The PDK used here is IHP SG13G2 with a modified .lib file: the timing, capacitance and power values were changed, while the .lef, .gds and wire RC files are unchanged. All results below are for the modified .lib, and differ from what the original PDK gives.

File: src/rtl/feature_fetcher.sv
// Feature-buffer write-path front end: turns a load command plus a word stream
// into demux write strobes and tracks ping-pong bank occupancy.
`timescale 1ns/1ps
`ifndef DATA_BUS_WIDTH
`define DATA_BUS_WIDTH 32
`endif

module feature_fetcher #(
  parameter int unsigned DATA_BUS_WIDTH = `DATA_BUS_WIDTH,
  parameter int unsigned ADDR_WIDTH     = 8
) (
  input  logic                      clk,
  input  logic                      rst_n,
  input  logic                      cmd_valid,
  output logic                      cmd_ready,
  input  logic                      cmd_bank,
  input  logic [ADDR_WIDTH-1:0]     cmd_base_addr,
  input  logic [ADDR_WIDTH-1:0]     cmd_len_m1,
  input  logic [DATA_BUS_WIDTH-1:0] s_data,
  input  logic                      s_valid,
  output logic                      s_ready,
  input  logic [1:0]                bank_release,
  output logic                      fetcher_to_mem,
  output logic [ADDR_WIDTH-1:0]     wr_feature_addr,
  output logic [DATA_BUS_WIDTH-1:0] wr_feature_data,
  output logic                      wr_feature_sel,
  output logic                      load_done,
  output logic [1:0]                bank_full,
  output logic                      busy
);

  typedef enum logic [1:0] {
    ST_IDLE = 2'd0,
    ST_LOAD = 2'd1,
    ST_DONE = 2'd2
  } state_e;

  state_e                    state_q, state_d;
  logic                      bank_q, bank_d;
  logic [ADDR_WIDTH-1:0]     base_q, base_d;
  logic [ADDR_WIDTH-1:0]     len_q, len_d;
  logic [ADDR_WIDTH-1:0]     count_q, count_d;
  logic                      wr_en_q, wr_en_d;
  logic [ADDR_WIDTH-1:0]     addr_q, addr_d;
  logic [DATA_BUS_WIDTH-1:0] data_q, data_d;
  logic                      sel_q, sel_d;
  logic                      done_q, done_d;
  logic [1:0]                full_q, full_d;
  logic [1:0]                full_set;

  logic cmd_fire;
  logic beat;
  logic last_beat;

  // Handshake decodes; cmd_ready looks at the requested bank's occupancy directly.
  assign cmd_ready = (state_q == ST_IDLE) && !full_q[cmd_bank];
  assign s_ready   = (state_q == ST_LOAD);
  assign busy      = (state_q != ST_IDLE);
  assign cmd_fire  = cmd_valid && cmd_ready;
  assign beat      = s_valid && s_ready;
  assign last_beat = beat && (count_q == len_q);

  // State register
  always_ff @(posedge clk or negedge rst_n) begin
    if (!rst_n) begin
      state_q <= ST_IDLE;
    end else begin
      state_q <= state_d;
    end
  end

  // Next-state logic
  always_comb begin
    state_d = state_q;
    unique case (state_q)
      ST_IDLE: if (cmd_fire) state_d = ST_LOAD;
      ST_LOAD: if (last_beat) state_d = ST_DONE;
      ST_DONE: state_d = ST_IDLE;
      default: state_d = ST_IDLE;
    endcase
  end

  // Output / datapath next values
  always_comb begin
    bank_d   = bank_q;
    base_d   = base_q;
    len_d    = len_q;
    count_d  = count_q;
    wr_en_d  = 1'b0;
    addr_d   = addr_q;
    data_d   = data_q;
    sel_d    = sel_q;
    done_d   = 1'b0;
    full_set = 2'b00;
    unique case (state_q)
      ST_IDLE: begin
        if (cmd_fire) begin
          bank_d  = cmd_bank;
          base_d  = cmd_base_addr;
          len_d   = cmd_len_m1;
          count_d = '0;
        end
      end
      ST_LOAD: begin
        if (beat) begin
          wr_en_d = 1'b1;
          addr_d  = base_q + count_q;
          data_d  = s_data;
          sel_d   = bank_q;
          count_d = count_q + ADDR_WIDTH'(1);
        end
        if (last_beat) begin
          done_d           = 1'b1;
          full_set[bank_q] = 1'b1;
        end
      end
      // Keep asserting the set through DONE so a coincident release cannot clear it.
      ST_DONE: full_set[bank_q] = 1'b1;
      default: ;
    endcase
    full_d = (full_q & ~bank_release) | full_set;
  end

  // Datapath and output registers
  always_ff @(posedge clk or negedge rst_n) begin
    if (!rst_n) begin
      bank_q  <= 1'b0;
      base_q  <= '0;
      len_q   <= '0;
      count_q <= '0;
      wr_en_q <= 1'b0;
      addr_q  <= '0;
      data_q  <= '0;
      sel_q   <= 1'b0;
      done_q  <= 1'b0;
      full_q  <= 2'b00;
    end else begin
      bank_q  <= bank_d;
      base_q  <= base_d;
      len_q   <= len_d;
      count_q <= count_d;
      wr_en_q <= wr_en_d;
      addr_q  <= addr_d;
      data_q  <= data_d;
      sel_q   <= sel_d;
      done_q  <= done_d;
      full_q  <= full_d;
    end
  end

  assign fetcher_to_mem  = wr_en_q;
  assign wr_feature_addr = addr_q;
  assign wr_feature_data = data_q;
  assign wr_feature_sel  = sel_q;
  assign load_done       = done_q;
  assign bank_full       = full_q;

endmodule

File: config.mk
export PLATFORM = ihp-sg13g2
export DESIGN_NAME = feature_fetcher
export DESIGN_NICKNAME = d
export VERILOG_FILES = /design/src/rtl/feature_fetcher.sv
export SDC_FILE = /design/constraint.sdc
export NUM_CORES = 1
export LEC_CHECK = 0
export BUFFER_PORTS_ARGS = -buffer_cell sg13g2_buf_4
export CORE_UTILIZATION = 40
export DETAILED_ROUTE_END_ITERATION = 8
export GPL_ROUTABILITY_DRIVEN = 0
export HOLD_SLACK_MARGIN = 0.1
export LIB_FILES = /design/modified/sg13g2_stdcell_typ_1p20V_25C.lib
export PLACE_DENSITY = 0.63
export SLEW_MARGIN = 20
export SYNTH_ARGS = -nofsm -noshare
export SYNTH_HDL_FRONTEND = slang
export SYNTH_SLANG_ARGS = --single-unit
export TNS_END_PERCENT = 100
File: constraint.sdc
create_clock -name clk -period 0.8 [get_ports clk]
set_input_delay 0.08 -clock clk [delete_from_list [all_inputs] [get_ports clk]]
set_output_delay 0.08 -clock clk [all_outputs]
set_load 0.03 [all_outputs]
File: ihp-sg13g2_excerpts/config.mk
# Excerpt of ihp-sg13g2/config.mk
# The design's config.mk overrides what is set with ?=.
export DONT_USE_CELLS += \
sg13g2_lgcp_1 \
sg13g2_sighold \
sg13g2_slgcp_1 \
sg13g2_dfrbp_2
export IO_PLACER_V ?= Metal2
export IO_PLACER_H ?= Metal3
export CORE_MARGIN ?= 17.5
export PLACE_DENSITY ?= 0.65
export MIN_ROUTING_LAYER    ?= Metal2
export MAX_ROUTING_LAYER    ?= Metal5
File: ihp-sg13g2_excerpts/tech.lef
# Excerpt of ihp-sg13g2/lef/sg13g2_tech.lef
LAYER Metal2
  TYPE ROUTING ;
  DIRECTION VERTICAL ;
  PITCH 0.48 ;
  WIDTH 0.20 ;
END Metal2
LAYER Metal3
  TYPE ROUTING ;
  DIRECTION HORIZONTAL ;
  PITCH 0.42 ;
  WIDTH 0.20 ;
END Metal3
LAYER Metal4
  TYPE ROUTING ;
  DIRECTION VERTICAL ;
  PITCH 0.48 ;
  WIDTH 0.20 ;
END Metal4
LAYER Metal5
  TYPE ROUTING ;
  DIRECTION HORIZONTAL ;
  PITCH 0.42 ;
  WIDTH 0.20 ;
END Metal5
# Excerpt of ihp-sg13g2/lef/sg13g2_stdcell.lef
SITE CoreSite
  CLASS CORE ;
  SIZE 0.48 BY 3.78 ;
END CoreSite
File: ihp-sg13g2_excerpts/setRC.tcl
# Excerpt of ihp-sg13g2/setRC.tcl
# kohm/um and pF/um, for estimates until the routed wires are extracted.
set_layer_rc -layer Metal2 -resistance 2.53519E-03 -capacitance 1.69121E-04
set_layer_rc -layer Metal3 -resistance 1.54329E-03 -capacitance 1.82832E-04
set_layer_rc -layer Metal4 -resistance 6.31424E-04 -capacitance 1.66454E-04
set_layer_rc -layer Metal5 -resistance 6.84051E-04 -capacitance 8.57431E-05
set_wire_rc -signal -resistance 2.07259E-03 -capacitance 1.73072E-04
set_wire_rc -clock -resistance 2.48603E-03 -capacitance 1.44812E-04
File: ihp-sg13g2_excerpts/modified/cells.lib
/* Modified .lib (not the original IHP SG13G2 values) */
/* An excerpt, not the whole library; the values are the modified ones that the flow read. Cells:
   for some kinds of gate, the type with the most instances after synthesis (run 1). It also covers
   part of the worst setup path after synthesis (run 1). Delay tables are given for some arcs of
   that path, cut to the rows and columns near its slews and loads. Where several tables fit an
   arc's edges, the slowest sets its delay; tables that set no delay on this path are left out.
   Further tables are examples, with their first few index points only. Other cells, attributes and
   tables are omitted. */
/* /design/modified/sg13g2_stdcell_typ_1p20V_25C.lib (modified) */
library (sg13g2_stdcell_typ_1p20V_25C) {
  delay_model : table_lookup;
  capacitive_load_unit (1,pf);
  leakage_power_unit : "1pW";
  time_unit : "1ns";
  voltage_unit : "1V";
  input_threshold_pct_fall : 50;
  input_threshold_pct_rise : 50;
  nom_voltage : 1.2;
  output_threshold_pct_fall : 50;
  output_threshold_pct_rise : 50;
  slew_lower_threshold_pct_fall : 20;
  slew_lower_threshold_pct_rise : 20;
  slew_upper_threshold_pct_fall : 80;
  slew_upper_threshold_pct_rise : 80;
  power_lut_template (POWER_7x7ds1) {
    variable_1 : input_transition_time;
    variable_2 : total_output_net_capacitance;
  }
  lu_table_template (TIMING_DELAY_7x7ds1) {
    variable_1 : input_net_transition;
    variable_2 : total_output_net_capacitance;
  }
  power_lut_template (passive_POWER_7x1ds1) {
    variable_1 : input_transition_time;
  }
  cell (sg13g2_a21oi_1) {
    area : 9.072;
    cell_leakage_power : 219.796;
    pin (Y) {
      direction : "output";
      function : "!((A1*A2)+B1)";
      timing () {
        related_pin : "A1";
        timing_sense : negative_unate;
        timing_type : combinational;
        cell_rise (TIMING_DELAY_7x7ds1) {
          index_1 ("0.0186, 0.0966");
          index_2 ("0.001, 0.0234, 0.039");
          values ( \
            "0.0389355, 0.148323, 0.223051", \
            "0.0602977, 0.175264, 0.250344" \
          );
        }
      }
    }
    pin (A1) {
      direction : "input";
      capacitance : 0.00247141;
    }
    pin (A2) {
      direction : "input";
      capacitance : 0.00250058;
    }
    pin (B1) {
      direction : "input";
      capacitance : 0.0023602;
    }
  }
  cell (sg13g2_and2_1) {
    area : 9.072;
    cell_leakage_power : 236.689;
    pin (X) {
      direction : "output";
      function : "(A*B)";
      timing () {
        related_pin : "A";
        timing_sense : positive_unate;
        timing_type : combinational;
        cell_rise (TIMING_DELAY_7x7ds1) {
          index_1 ("0.0186, 0.0966");
          index_2 ("0.001, 0.0234, 0.039");
          values ( \
            "0.0444193, 0.0905049, 0.119786", \
            "0.0659864, 0.112724, 0.141954" \
          );
        }
      }
    }
    pin (A) {
      direction : "input";
      capacitance : 0.0022883;
    }
    pin (B) {
      direction : "input";
      capacitance : 0.00228251;
    }
  }
  cell (sg13g2_buf_2) {
    area : 9.072;
    cell_leakage_power : 403.03;
    pin (X) {
      direction : "output";
      function : "A";
      timing () {
        related_pin : "A";
        timing_sense : positive_unate;
        timing_type : combinational;
        cell_rise (TIMING_DELAY_7x7ds1) {
          index_1 ("0.0186, 0.0966");
          index_2 ("0.001, 0.0468");
          values ( \
            "0.033641, 0.0757212", \
            "0.056105, 0.0988338" \
          );
        }
      }
    }
    pin (A) {
      direction : "input";
      capacitance : 0.00256687;
    }
  }
  cell (sg13g2_dfrbpq_1) {
    area : 48.9888;
    cell_leakage_power : 857.667;
    pin (Q) {
      direction : "output";
      function : "IQ";
      timing () {
        related_pin : "CLK";
        timing_sense : non_unate;
        timing_type : rising_edge;
        cell_fall (TIMING_DELAY_7x7ds1) {
          index_1 ("0.0186, 0.0966, 0.174");
          index_2 ("0.001, 0.0234");
          values ( \
            "0.0817711, 0.110833", \
            "0.101704, 0.130832", \
            "0.115104, 0.144217" \
          );
        }
      }
    }
    pin (CLK) {
      direction : "input";
      capacitance : 0.00243732;
      internal_power () {
        rise_power (passive_POWER_7x1ds1) {
          index_1 ("0.0186, 0.0966");
          values ( \
            "0.0101631, 0.00980766" \
          );
        }
      }
    }
    pin (D) {
      direction : "input";
      capacitance : 0.00124927;
    }
    pin (RESET_B) {
      direction : "input";
      capacitance : 0.00447626;
    }
    ff (IQ,IQN) {
      clear : "RESET_B'";
      clocked_on : "CLK";
      next_state : "D";
    }
  }
  cell (sg13g2_inv_1) {
    area : 5.4432;
    cell_leakage_power : 122.226;
    pin (Y) {
      direction : "output";
      function : "!(A)";
    }
    pin (A) {
      direction : "input";
      capacitance : 0.00229396;
    }
  }
  cell (sg13g2_inv_4) {
    area : 10.8864;
    pin (Y) {
      direction : "output";
      function : "!(A)";
      timing () {
        related_pin : "A";
        timing_sense : negative_unate;
        timing_type : combinational;
        cell_rise (TIMING_DELAY_7x7ds1) {
          index_1 ("0.0186, 0.0966, 0.174");
          index_2 ("0.001, 0.0936, 0.156");
          values ( \
            "0.0162087, 0.0818773, 0.123982", \
            "0.030134, 0.123019, 0.166753", \
            "0.0368318, 0.15553, 0.20452" \
          );
        }
      }
    }
    pin (A) {
      direction : "input";
      capacitance : 0.00897688;
    }
  }
  cell (sg13g2_mux2_1) {
    area : 18.144;
    cell_leakage_power : 401.533;
    pin (X) {
      direction : "output";
      function : "(!S*A0)+(S*A1)";
      timing () {
        related_pin : "S";
        timing_sense : negative_unate;
        timing_type : combinational;
        when : "(A0 * !A1)";
        cell_fall (TIMING_DELAY_7x7ds1) {
          index_1 ("0.0186, 0.0966");
          index_2 ("0.001, 0.0234, 0.039");
          values ( \
            "0.112272, 0.165794, 0.195057", \
            "0.139314, 0.192778, 0.222139" \
          );
        }
      }
      internal_power () {
        related_pin : "S";
        rise_power (POWER_7x7ds1) {
          index_1 ("0.0186, 0.0966, 0.174");
          index_2 ("0.001, 0.0234");
          values ( \
            "0.0131613, 0.0137132", \
            "0.0130289, 0.0135528", \
            "0.0129836, 0.0134049" \
          );
        }
      }
    }
    pin (A0) {
      direction : "input";
      capacitance : 0.00228005;
    }
    pin (A1) {
      direction : "input";
      capacitance : 0.00236538;
    }
    pin (S) {
      direction : "input";
      capacitance : 0.00414125;
    }
  }
  cell (sg13g2_nand2_1) {
    area : 7.2576;
    cell_leakage_power : 109.682;
    pin (Y) {
      direction : "output";
      function : "!(A*B)";
    }
    pin (A) {
      direction : "input";
      capacitance : 0.00279935;
    }
    pin (B) {
      direction : "input";
      capacitance : 0.00288878;
    }
  }
  cell (sg13g2_nand2_2) {
    area : 10.8864;
    pin (Y) {
      direction : "output";
      function : "!(A*B)";
      timing () {
        related_pin : "B";
        timing_sense : negative_unate;
        timing_type : combinational;
        cell_fall (TIMING_DELAY_7x7ds1) {
          index_1 ("0.0186, 0.0966, 0.174, 0.3294");
          index_2 ("0.001, 0.0468");
          values ( \
            "0.0298504, 0.118535", \
            "0.0510464, 0.151436", \
            "0.0629464, 0.179516", \
            "0.0778196, 0.225616" \
          );
        }
      }
    }
    pin (A) {
      direction : "input";
      capacitance : 0.00542387;
    }
    pin (B) {
      direction : "input";
      capacitance : 0.00554174;
    }
  }
  cell (sg13g2_nor2_1) {
    area : 7.2576;
    cell_leakage_power : 179.944;
    pin (Y) {
      direction : "output";
      function : "!(A+B)";
      timing () {
        related_pin : "A";
        timing_sense : negative_unate;
        timing_type : combinational;
        cell_rise (TIMING_DELAY_7x7ds1) {
          index_1 ("0.0186, 0.0966");
          index_2 ("0.001, 0.0234, 0.039");
          values ( \
            "0.0285246, 0.117584, 0.178633", \
            "0.0446152, 0.138747, 0.200002" \
          );
        }
      }
    }
    pin (A) {
      direction : "input";
      capacitance : 0.00270621;
    }
    pin (B) {
      direction : "input";
      capacitance : 0.00259796;
    }
  }
  cell (sg13g2_o21ai_1) {
    area : 9.072;
    cell_leakage_power : 168.431;
    pin (Y) {
      direction : "output";
      function : "!((A1+A2)*B1)";
      timing () {
        related_pin : "A1";
        timing_sense : negative_unate;
        timing_type : combinational;
        cell_rise (TIMING_DELAY_7x7ds1) {
          index_1 ("0.0186, 0.0966");
          index_2 ("0.001, 0.0234, 0.039");
          values ( \
            "0.0454522, 0.152066, 0.225069", \
            "0.0648368, 0.174102, 0.247297" \
          );
        }
      }
    }
    pin (A1) {
      direction : "input";
      capacitance : 0.00330412;
    }
    pin (A2) {
      direction : "input";
      capacitance : 0.00327379;
    }
    pin (B1) {
      direction : "input";
      capacitance : 0.00314544;
    }
  }
  cell (sg13g2_or3_1) {
    area : 12.7008;
    cell_leakage_power : 259.696;
    pin (X) {
      direction : "output";
      function : "(A+B+C)";
      timing () {
        related_pin : "A";
        timing_sense : positive_unate;
        timing_type : combinational;
        cell_rise (TIMING_DELAY_7x7ds1) {
          index_1 ("0.0186, 0.0966");
          index_2 ("0.001, 0.0234");
          values ( \
            "0.0367971, 0.0753523", \
            "0.0601019, 0.0988819" \
          );
        }
      }
    }
    pin (A) {
      direction : "input";
      capacitance : 0.00233481;
    }
    pin (B) {
      direction : "input";
      capacitance : 0.00227487;
    }
    pin (C) {
      direction : "input";
      capacitance : 0.00216277;
    }
  }
  cell (sg13g2_xnor2_1) {
    area : 14.5152;
    cell_leakage_power : 348.633;
    pin (Y) {
      direction : "output";
      function : "!(A^B)";
      timing () {
        related_pin : "A";
        timing_sense : non_unate;
        timing_type : combinational;
        cell_rise (TIMING_DELAY_7x7ds1) {
          index_1 ("0.0186, 0.0966");
          index_2 ("0.001, 0.0234");
          values ( \
            "0.0440608, 0.150996", \
            "0.0663696, 0.177052" \
          );
        }
      }
      internal_power () {
        related_pin : "B";
        rise_power (POWER_7x7ds1) {
          index_1 ("0.0186, 0.0966, 0.174");
          index_2 ("0.001, 0.0234");
          values ( \
            "0.00612509, 0.00609963", \
            "0.00586545, 0.00598684", \
            "0.00586975, 0.00599758" \
          );
        }
      }
    }
    pin (A) {
      direction : "input";
      capacitance : 0.00393525;
    }
    pin (B) {
      direction : "input";
      capacitance : 0.00356182;
    }
  }
}
# results with the modified .lib
[Use of the excerpt's cells after synthesis (run 1)]
Instances and area
  dfrbpq_1: number 72, area 3527.2 sq um
  mux2_1: number 51, area 925.3 sq um
  o21ai_1: number 23, area 208.7 sq um
  xnor2_1: number 17, area 246.8 sq um
  nand2_1: number 17, area 123.4 sq um
  inv_1: number 10, area 54.4 sq um
  a21oi_1: number 8, area 72.6 sq um
  and2_1: number 6, area 54.4 sq um
  buf_2: number 5, area 45.4 sq um
  nor2_1: number 5, area 36.3 sq um
  or3_1: number 1, area 12.7 sq um
  inv_4: number 1, area 10.9 sq um
  nand2_2: number 1, area 10.9 sq um
  other types (18): number 51, area 596.9 sq um
  total: number 268, area 5925.8 sq um

[Cell delays on the worst setup path before layout (run 1)]
No wires, ideal clock.
Start of the path
  kind: register -> register
  clock arrival at the launching flip-flop: 0.0000 ns
Arcs
  dfrbpq_1: pins CLK -> Q, edge in and out rise -> fall, input slew 0.0000 ns, output load 0.0066 pF, arc delay 0.0843 ns
  nand2b_1: pins A_N -> Y, edge in and out fall -> fall, input slew 0.0162 ns, output load 0.0119 pF, arc delay 0.0964 ns
  inv_1: pins A -> Y, edge in and out fall -> rise, input slew 0.0725 ns, output load 0.0408 pF, arc delay 0.1588 ns
  nand2_2: pins B -> Y, edge in and out rise -> fall, input slew 0.1686 ns, output load 0.0165 pF, arc delay 0.1012 ns
  inv_4: pins A -> Y, edge in and out fall -> rise, input slew 0.0677 ns, output load 0.0336 pF, arc delay 0.0541 ns
  buf_2: pins A -> X, edge in and out rise -> rise, input slew 0.0477 ns, output load 0.0418 pF, arc delay 0.0797 ns
  mux2_1: pins S -> X, edge in and out rise -> fall, input slew 0.0568 ns, output load 0.0013 pF, arc delay 0.1261 ns
At the end point
  data arrival time: 0.7008 ns
  data required time: 0.7366 ns
  setup slack: 0.0358 ns

# results with the modified .lib
==> results of run 1 <==
[path summary, 6_finish.rpt]
| check | start | to | slack, ns | depth (start not counted) |
|---|---|---|---|---|
| max in group asynchronous | rst_n | wr_feature_data[20] | 0.34 | 4 |
| min reg2reg | bank_q | bank_full[0] | 0.15 | 1 |
| min | bank_q | bank_full[0] | 0.15 | 1 |
| max | count_q[0] | bank_full[1] | 0.06 | 7 |
| min in group asynchronous | rst_n | bank_q | 0.23 | 2 |
| max reg2reg | count_q[0] | bank_full[1] | 0.06 | 7 |
[critical path: stages, from the launching register on]
cell,delay [ns]
dfrbpq_1,0.12
xor2_1,0.09
nor4_2,0.10
nand3_1,0.08
buf_1,0.06
nor4_2,0.13
a21oi_2,0.05
o21ai_1,0.05
[final cells by class]
| cell class | instances | area, um^2 | share of cell area [%] |
|---|---|---|---|
| timing repair buffer | 195 | 2645 | 29.66 |
| sequential | 72 | 3527 | 39.54 |
| clock buffer | 25 | 464.5 | 5.207 |
| multi-input combinational | 172 | 2217 | 24.86 |
| inverter | 11 | 65.32 | 0.7323 |
[sequential cells by signal, summed over array words and instances (netlist names)]
name             count
len_q                8
count_q              8
bank_full            2
bank_q               1
fetcher_to_mem       1
wr_feature_sel       1
wr_feature_addr      8
state_q              2
base_q               8
load_done            1
wr_feature_data     32
[synthesized netlist by cell type, drive strengths merged (5+ instances only)]
cell,instances,area share (%)
inv,11,1.1
dfrbpq,72,60
and2,6,0.92
mux2,51,16
xor2,9,2.2
nand3,7,1.1
buf,13,2.3
o21ai,23,3.5
nand2,18,2.3
nor2,5,0.61
a21oi,8,1.2
xnor2,17,4.2
[timing repair]
action                                  CTS  global route
endpoints found under the setup margin    0             4
hold buffers                             53             0
gates resized for setup                   0             5
endpoints found under the hold margin    67             0
setup buffers                             0             5
[power by group through the flow]
stage          registers [W]  clock network, W  logic [W]
6_report             0.00676           0.00333    0.00506
5_1_grt              0.00691           0.00357    0.00546
4_1_cts              0.00678           0.00340    0.00504
3_5_place_dp         0.00678                 0    0.00479
3_3_place_gp         0.00675                 0    0.00475
2_1_floorplan        0.00730                 0    0.00222
[logic make-up after synthesis]
group	count (synthesis)	share of synthesized area (%)
mux	51	15.62
xor+xnor	26	6.369
compound gates	39	6.521
simple gates	56	8.604
buf+inv	24	3.368
flops	72	59.52
[layout by cell type (no fill, tap or decap), drive strengths merged, types with 4 or more instances in the layout]
| cell | count |
|---|---|
| a21oi | 8 |
| a221oi | 4 |
| and2 | 6 |
| buf | 167 |
| dfrbpq | 72 |
| dlygate4sd3 | 53 |
| inv | 11 |
| mux2 | 51 |
| nand2 | 18 |
| nand2b | 4 |
| nand3 | 7 |
| nor2 | 5 |
| nor3 | 4 |
| o21ai | 23 |
| xnor2 | 17 |
| xor2 | 9 |
[stage by stage]
step	setup WS (ns)	cell area, um^2	setup TNS, ns	power (W)
4_1_cts	0.05760	8862	0	0.01522
3_3_place_gp	0.07642	7532	0	0.01150
3_5_place_dp	0.06089	7532	0	0.01157
2_1_floorplan	0.03584	5926	0	0.009515
6_report	0.06153	8920	0	0.01514
5_1_grt	-0.01636	8920	-0.02155	0.01594
[per-layer routing]
layer / global-route usage, % / share of wire [%] / vias up
Metal1: - / - / 1399
Metal2: 18.25 / 58 / 1164
Metal4: 0.1855 / 1.7 / 0
Metal5: 0 / 0 / -
Metal3: 10.46 / 41 / 35
==> results.sh, run 1 <==
export IMPL_status="complete, but fails checks"
export IMPL_violations="fanout limit"
export IMPL_sw_frac_of_total_pct=23.63
export IMPL_synth_nets=323
export IMPL_num_vias=2598
export IMPL_stdcell_count=475
export IMPL_cts_root_buf="buf_4"
export IMPL_dp_cells=392
export IMPL_drive_above_1_share_pct=29.26
export IMPL_syn_area_mm2=0.005926
export IMPL_setup_worst_path_start_class="flip-flop"
export IMPL_fp_dieH_um=156.7
export IMPL_fmax_ghz=1.354
export IMPL_min_period_ns=0.7385
export IMPL_io_pins=103
export IMPL_wirelength_metal2_um=6993
export IMPL_seqPwrFrac_pct=44.6
export IMPL_crit_fanout=6
export IMPL_max_cap_violations=0
export IMPL_relSlewSlack_pct=94.87
export IMPL_h_tree_depth=4
export IMPL_initial_core_util_pct=41.64
export IMPL_die_w_um=156.7
export IMPL_antenna_found_initial=0
export IMPL_cellInternalPower_w=0.01157
export IMPL_ys_seq_area_share_pct=59.52
export IMPL_yosysWarningCount=1
export IMPL_core_area_mm2=0.01423
export IMPL_crit_path_end_kind="flip-flop"
export IMPL_final_nets=524
export IMPL_metal4_length_um=203
export IMPL_holdWs_ns=0.1519
export IMPL_synthCells=268
export IMPL_cts_tree="done"
export IMPL_grt_pass1_vias=2828
export IMPL_final_max_slew_viol_count=0
export IMPL_hold_viol_final=0
export IMPL_die_area_mm2=0.02456
export IMPL_cts_sinks=72
export IMPL_grt_usage_pct=7.006
export IMPL_ys_types=31
export IMPL_taps=0
export IMPL_drt_iter0_markers=129
export IMPL_synthFlopType="dfrbpq_1"
export IMPL_diodes=0
export IMPL_row_count=31
export IMPL_via_per_inst=5.469
export IMPL_first_pass_iters=4
export IMPL_worst_pin_slew_ns=0.1287
export IMPL_clockPowerShare_pct=22.0
export IMPL_cts_buffer_depth=2
export IMPL_fillers=677
export IMPL_crit_type="flip-flop to flip-flop"
export IMPL_ys_seq_elements=72
export IMPL_period_share_pct=92.31
export IMPL_fin_skew_ns=0.002012
export IMPL_arrival_ns=0.85
export IMPL_clk_pin_slew_ns=0.02
export IMPL_setup_viol=0
export IMPL_port_buffers=102
export IMPL_grt_max_degree=17
export IMPL_wl_per_cell_um=25.56
export IMPL_grt_first_pass_wirelength_um=18930
export IMPL_p_switching_w=0.003578
export IMPL_grt_overflow_total=0
export IMPL_fanout_violations=1
export IMPL_numCtsBuffers=17
export IMPL_totalWireLength_um=12140
export IMPL_required_ns=0.92
export IMPL_ir_drop_v=0.02587
export IMPL_min_path_type="flip-flop to flip-flop"
export IMPL_p_leak_nw=796.7
export IMPL_dpl_hpwl_um=9164
export IMPL_drc=0
export IMPL_avgSynthCellArea_um2=22.11
export IMPL_wl_metal3_um=4944
export IMPL_drtAntennaViolNets=0
export IMPL_powerDensity_mw_per_mm2=1698
export IMPL_fin_util_pct=62.68
export IMPL_clock_latency_ns=0.18
export IMPL_power_frac_comb_pct=33.4
export IMPL_area_delta_synth_final_pct=50.52
Note: power is estimated with default switching activity, not from simulation.
==> inputs of run 2 (changes only) <==
--- a/config.mk
+++ b/config.mk
@@ -6,12 +6,12 @@
 export NUM_CORES = 1
 export LEC_CHECK = 0
 export BUFFER_PORTS_ARGS = -buffer_cell sg13g2_buf_4
-export CORE_UTILIZATION = 40
+export CORE_UTILIZATION = 35
 export DETAILED_ROUTE_END_ITERATION = 8
 export GPL_ROUTABILITY_DRIVEN = 0
 export HOLD_SLACK_MARGIN = 0.1
 export LIB_FILES = /design/modified/sg13g2_stdcell_typ_1p20V_25C.lib
-export PLACE_DENSITY = 0.63
+export PLACE_DENSITY = 0.56
 export SLEW_MARGIN = 20
 export SYNTH_ARGS = -nofsm -noshare
 export SYNTH_HDL_FRONTEND = slang
==> constraint.sdc (replaced) <==
create_clock -name clk -period 0.9 [get_ports clk]
set_input_delay 0.09 -clock clk [delete_from_list [all_inputs] [get_ports clk]]
set_output_delay 0.09 -clock clk [all_outputs]
set_load 0.03 [all_outputs]
# results with the modified .lib
==> run 2 against run 1 <==
Against the previous run:
- the flow still finishes with violations (fanout limit)
- worst hold slack lost 0.037 ns
- cell count fell by 1.9%
- core utilization decreased by 9.7 points
- via count decreased by 2.4%
==> results.sh, run 2 (same netlist as run 1, synthesis figures left out) <==
export IMPL_reg2reg_depth=6
export IMPL_dpl_hpwl_um=9191
export IMPL_initial_core_util_pct=35.58
export IMPL_crit_fanout=8
export IMPL_powerDensity_mw_per_mm2=1522
export IMPL_cts_buffer_depth=2
export IMPL_whs_path_depth=5
export IMPL_wl_per_cell_um=26.05
export IMPL_final_nets=515
export IMPL_grt_first_pass_wirelength_um=18580
export IMPL_cts_resized=0
export IMPL_path_buf_inv=0
export IMPL_wirelength_metal2_um=6323
export IMPL_drtAntennaViolNets=0
export IMPL_cts_sinks=72
export IMPL_final_cell_mix="buf_4, dfrbpq_1, dlygate4sd3_1"
export IMPL_clk_pin_slew_ns=0.02
export IMPL_largest_reg_flops=32
export IMPL_fmax_ghz=1.240
export IMPL_wl_metal3_um=5752
export IMPL_taps=0
export IMPL_crit_path_end_kind="flip-flop"
export IMPL_ir_drop_v=0.04695
export IMPL_cpMostUsedCell="o21ai_1"
export IMPL_die_area_mm2=0.02726
export IMPL_setup_viol=0
export IMPL_die_w_um=165.1
export IMPL_cts_root_buf="buf_4"
export IMPL_hold_viol_final=0
export IMPL_relSlewSlack_pct=91.75
export IMPL_status="complete, but fails checks"
export IMPL_grt_usage_pct=6.248
export IMPL_fillers=887
export IMPL_arrival_ns=0.93
export IMPL_crit_cells=6
export IMPL_fanout_violations=1
export IMPL_via_per_inst=5.440
export IMPL_critPathSlowestCell="a221oi_1"
export IMPL_max_cap_violations=0
export IMPL_worst_pin_slew_ns=0.2068
export IMPL_final_max_slew_viol_count=0
export IMPL_drt_iter0_markers=108
export IMPL_first_pass_iters=4
export IMPL_crit_family="compound AO/OA/AOI/OAI gates"
export IMPL_required_ns=1.02
export IMPL_drive_above_1_share_pct=28.54
export IMPL_fin_skew_ns=0.002386
export IMPL_dp_cells=389
export IMPL_min_period_ns=0.8065
export IMPL_rsz0062_at_grt="no"
export IMPL_grt_max_degree=17
export IMPL_fin_setup_tns_ns=0
export IMPL_port_buffers=102
export IMPL_antenna_found_initial=0
export IMPL_drc=0
export IMPL_metal4_length_um=62
export IMPL_num_vias=2535
export IMPL_core_area_mm2=0.01666
export IMPL_totalWireLength_um=12140
export IMPL_cts_tree="done"
export IMPL_grt_overflow_total=0
export IMPL_h_tree_depth=4
export IMPL_clock_latency_ns=0.18
export IMPL_violations="fanout limit"
export IMPL_row_count=34
export IMPL_area_delta_synth_final_pct=48.87
export IMPL_max_stage_delay_ns=0.20
export IMPL_numCtsBuffers=17
export IMPL_p_leak_nw=1083
export IMPL_layout_commonest_cell="buf_4"
export IMPL_io_pins=103
export IMPL_stdcell_count=466
export IMPL_grt_pass1_vias=2749
export IMPL_diodes=0
export IMPL_fp_dieH_um=165.1
export IMPL_setup_worst_path_start_class="flip-flop"
export IMPL_cp_cell_sequence="a21o_1 > a221oi_1 > a21oi_1 > o21ai_1 > xnor2_1 > o21ai_1"
export IMPL_period_share_pct=89.61
export IMPL_min_path_type="primary input to flip-flop"
export IMPL_crit_type="flip-flop to flip-flop"
-- run 2: final cells by class --
cell class                      count  area, um^2  area share (%)
Sequential cell                    72        3527           39.98
Timing Repair Buffer              186        2566           29.08
Multi-Input combinational cell    172        2199           24.93
Clock buffer                       25       464.5           5.265
Inverter                           11       65.32          0.7404
-- run 2: report_power, final --
| part | total, W | internal [W] | switching, W |
|---|---|---|---|
| logic | 0.00443 | 0.00261 | 0.00183 |
| clock network | 0.00297 | 0.00215 | 0.000820 |
| registers | 0.00602 | 0.00546 | 0.000559 |
-- run 2: final timing paths --
check / from / slack, ns / to
max: count_q[0] / 0.09 / wr_feature_addr[5]
min reg2reg: bank_q / 0.15 / bank_full[0]
min in group asynchronous: rst_n / 0.24 / wr_feature_addr[5]
max in group asynchronous: rst_n / 0.38 / count_q[2]
min: s_valid / 0.12 / count_q[6]
max reg2reg: count_q[0] / 0.09 / wr_feature_addr[5]
-- run 2: worst reg2reg max path: stages, from the launching register on --
cell and delay [ns]:
dfrbpq_1 0.12, a21o_1 0.12, a221oi_1 0.20, a21oi_1 0.10, o21ai_1 0.08, xnor2_1 0.08
o21ai_1 0.04
-- run 2: what timing repair did --
item                                   CTS  global route
endpoints found under the hold margin   54             0
setup buffers                            0             0
hold buffers                            52             0
-- run 2: through the flow --
step / hold slack [ns] / total power (W) / area (um^2) / setup slack, ns / utilization, %
floorplan: 0.1414 / 0.008458 / 5926 / 0.1358 / -
global placement: 0.1480 / 0.01029 / 7508 / 0.1370 / 45.08
detailed placement: 0.1486 / 0.01030 / 7508 / 0.1141 / 45.08
CTS: 0.1016 / 0.01354 / 8822 / 0.1096 / 52.96
global route: 0.1083 / 0.01405 / 8822 / 0.04958 / 52.96
finish: 0.1151 / 0.01343 / 8822 / 0.09350 / 52.96
-- run 2: layer usage --
metal,global-route usage [%],part of all wire [%],up-vias
Metal5,0,0,-
Metal4,0,0.51,0
Metal3,10.32,47,18
Metal2,15.16,52,1133
Metal1,-,-,1384
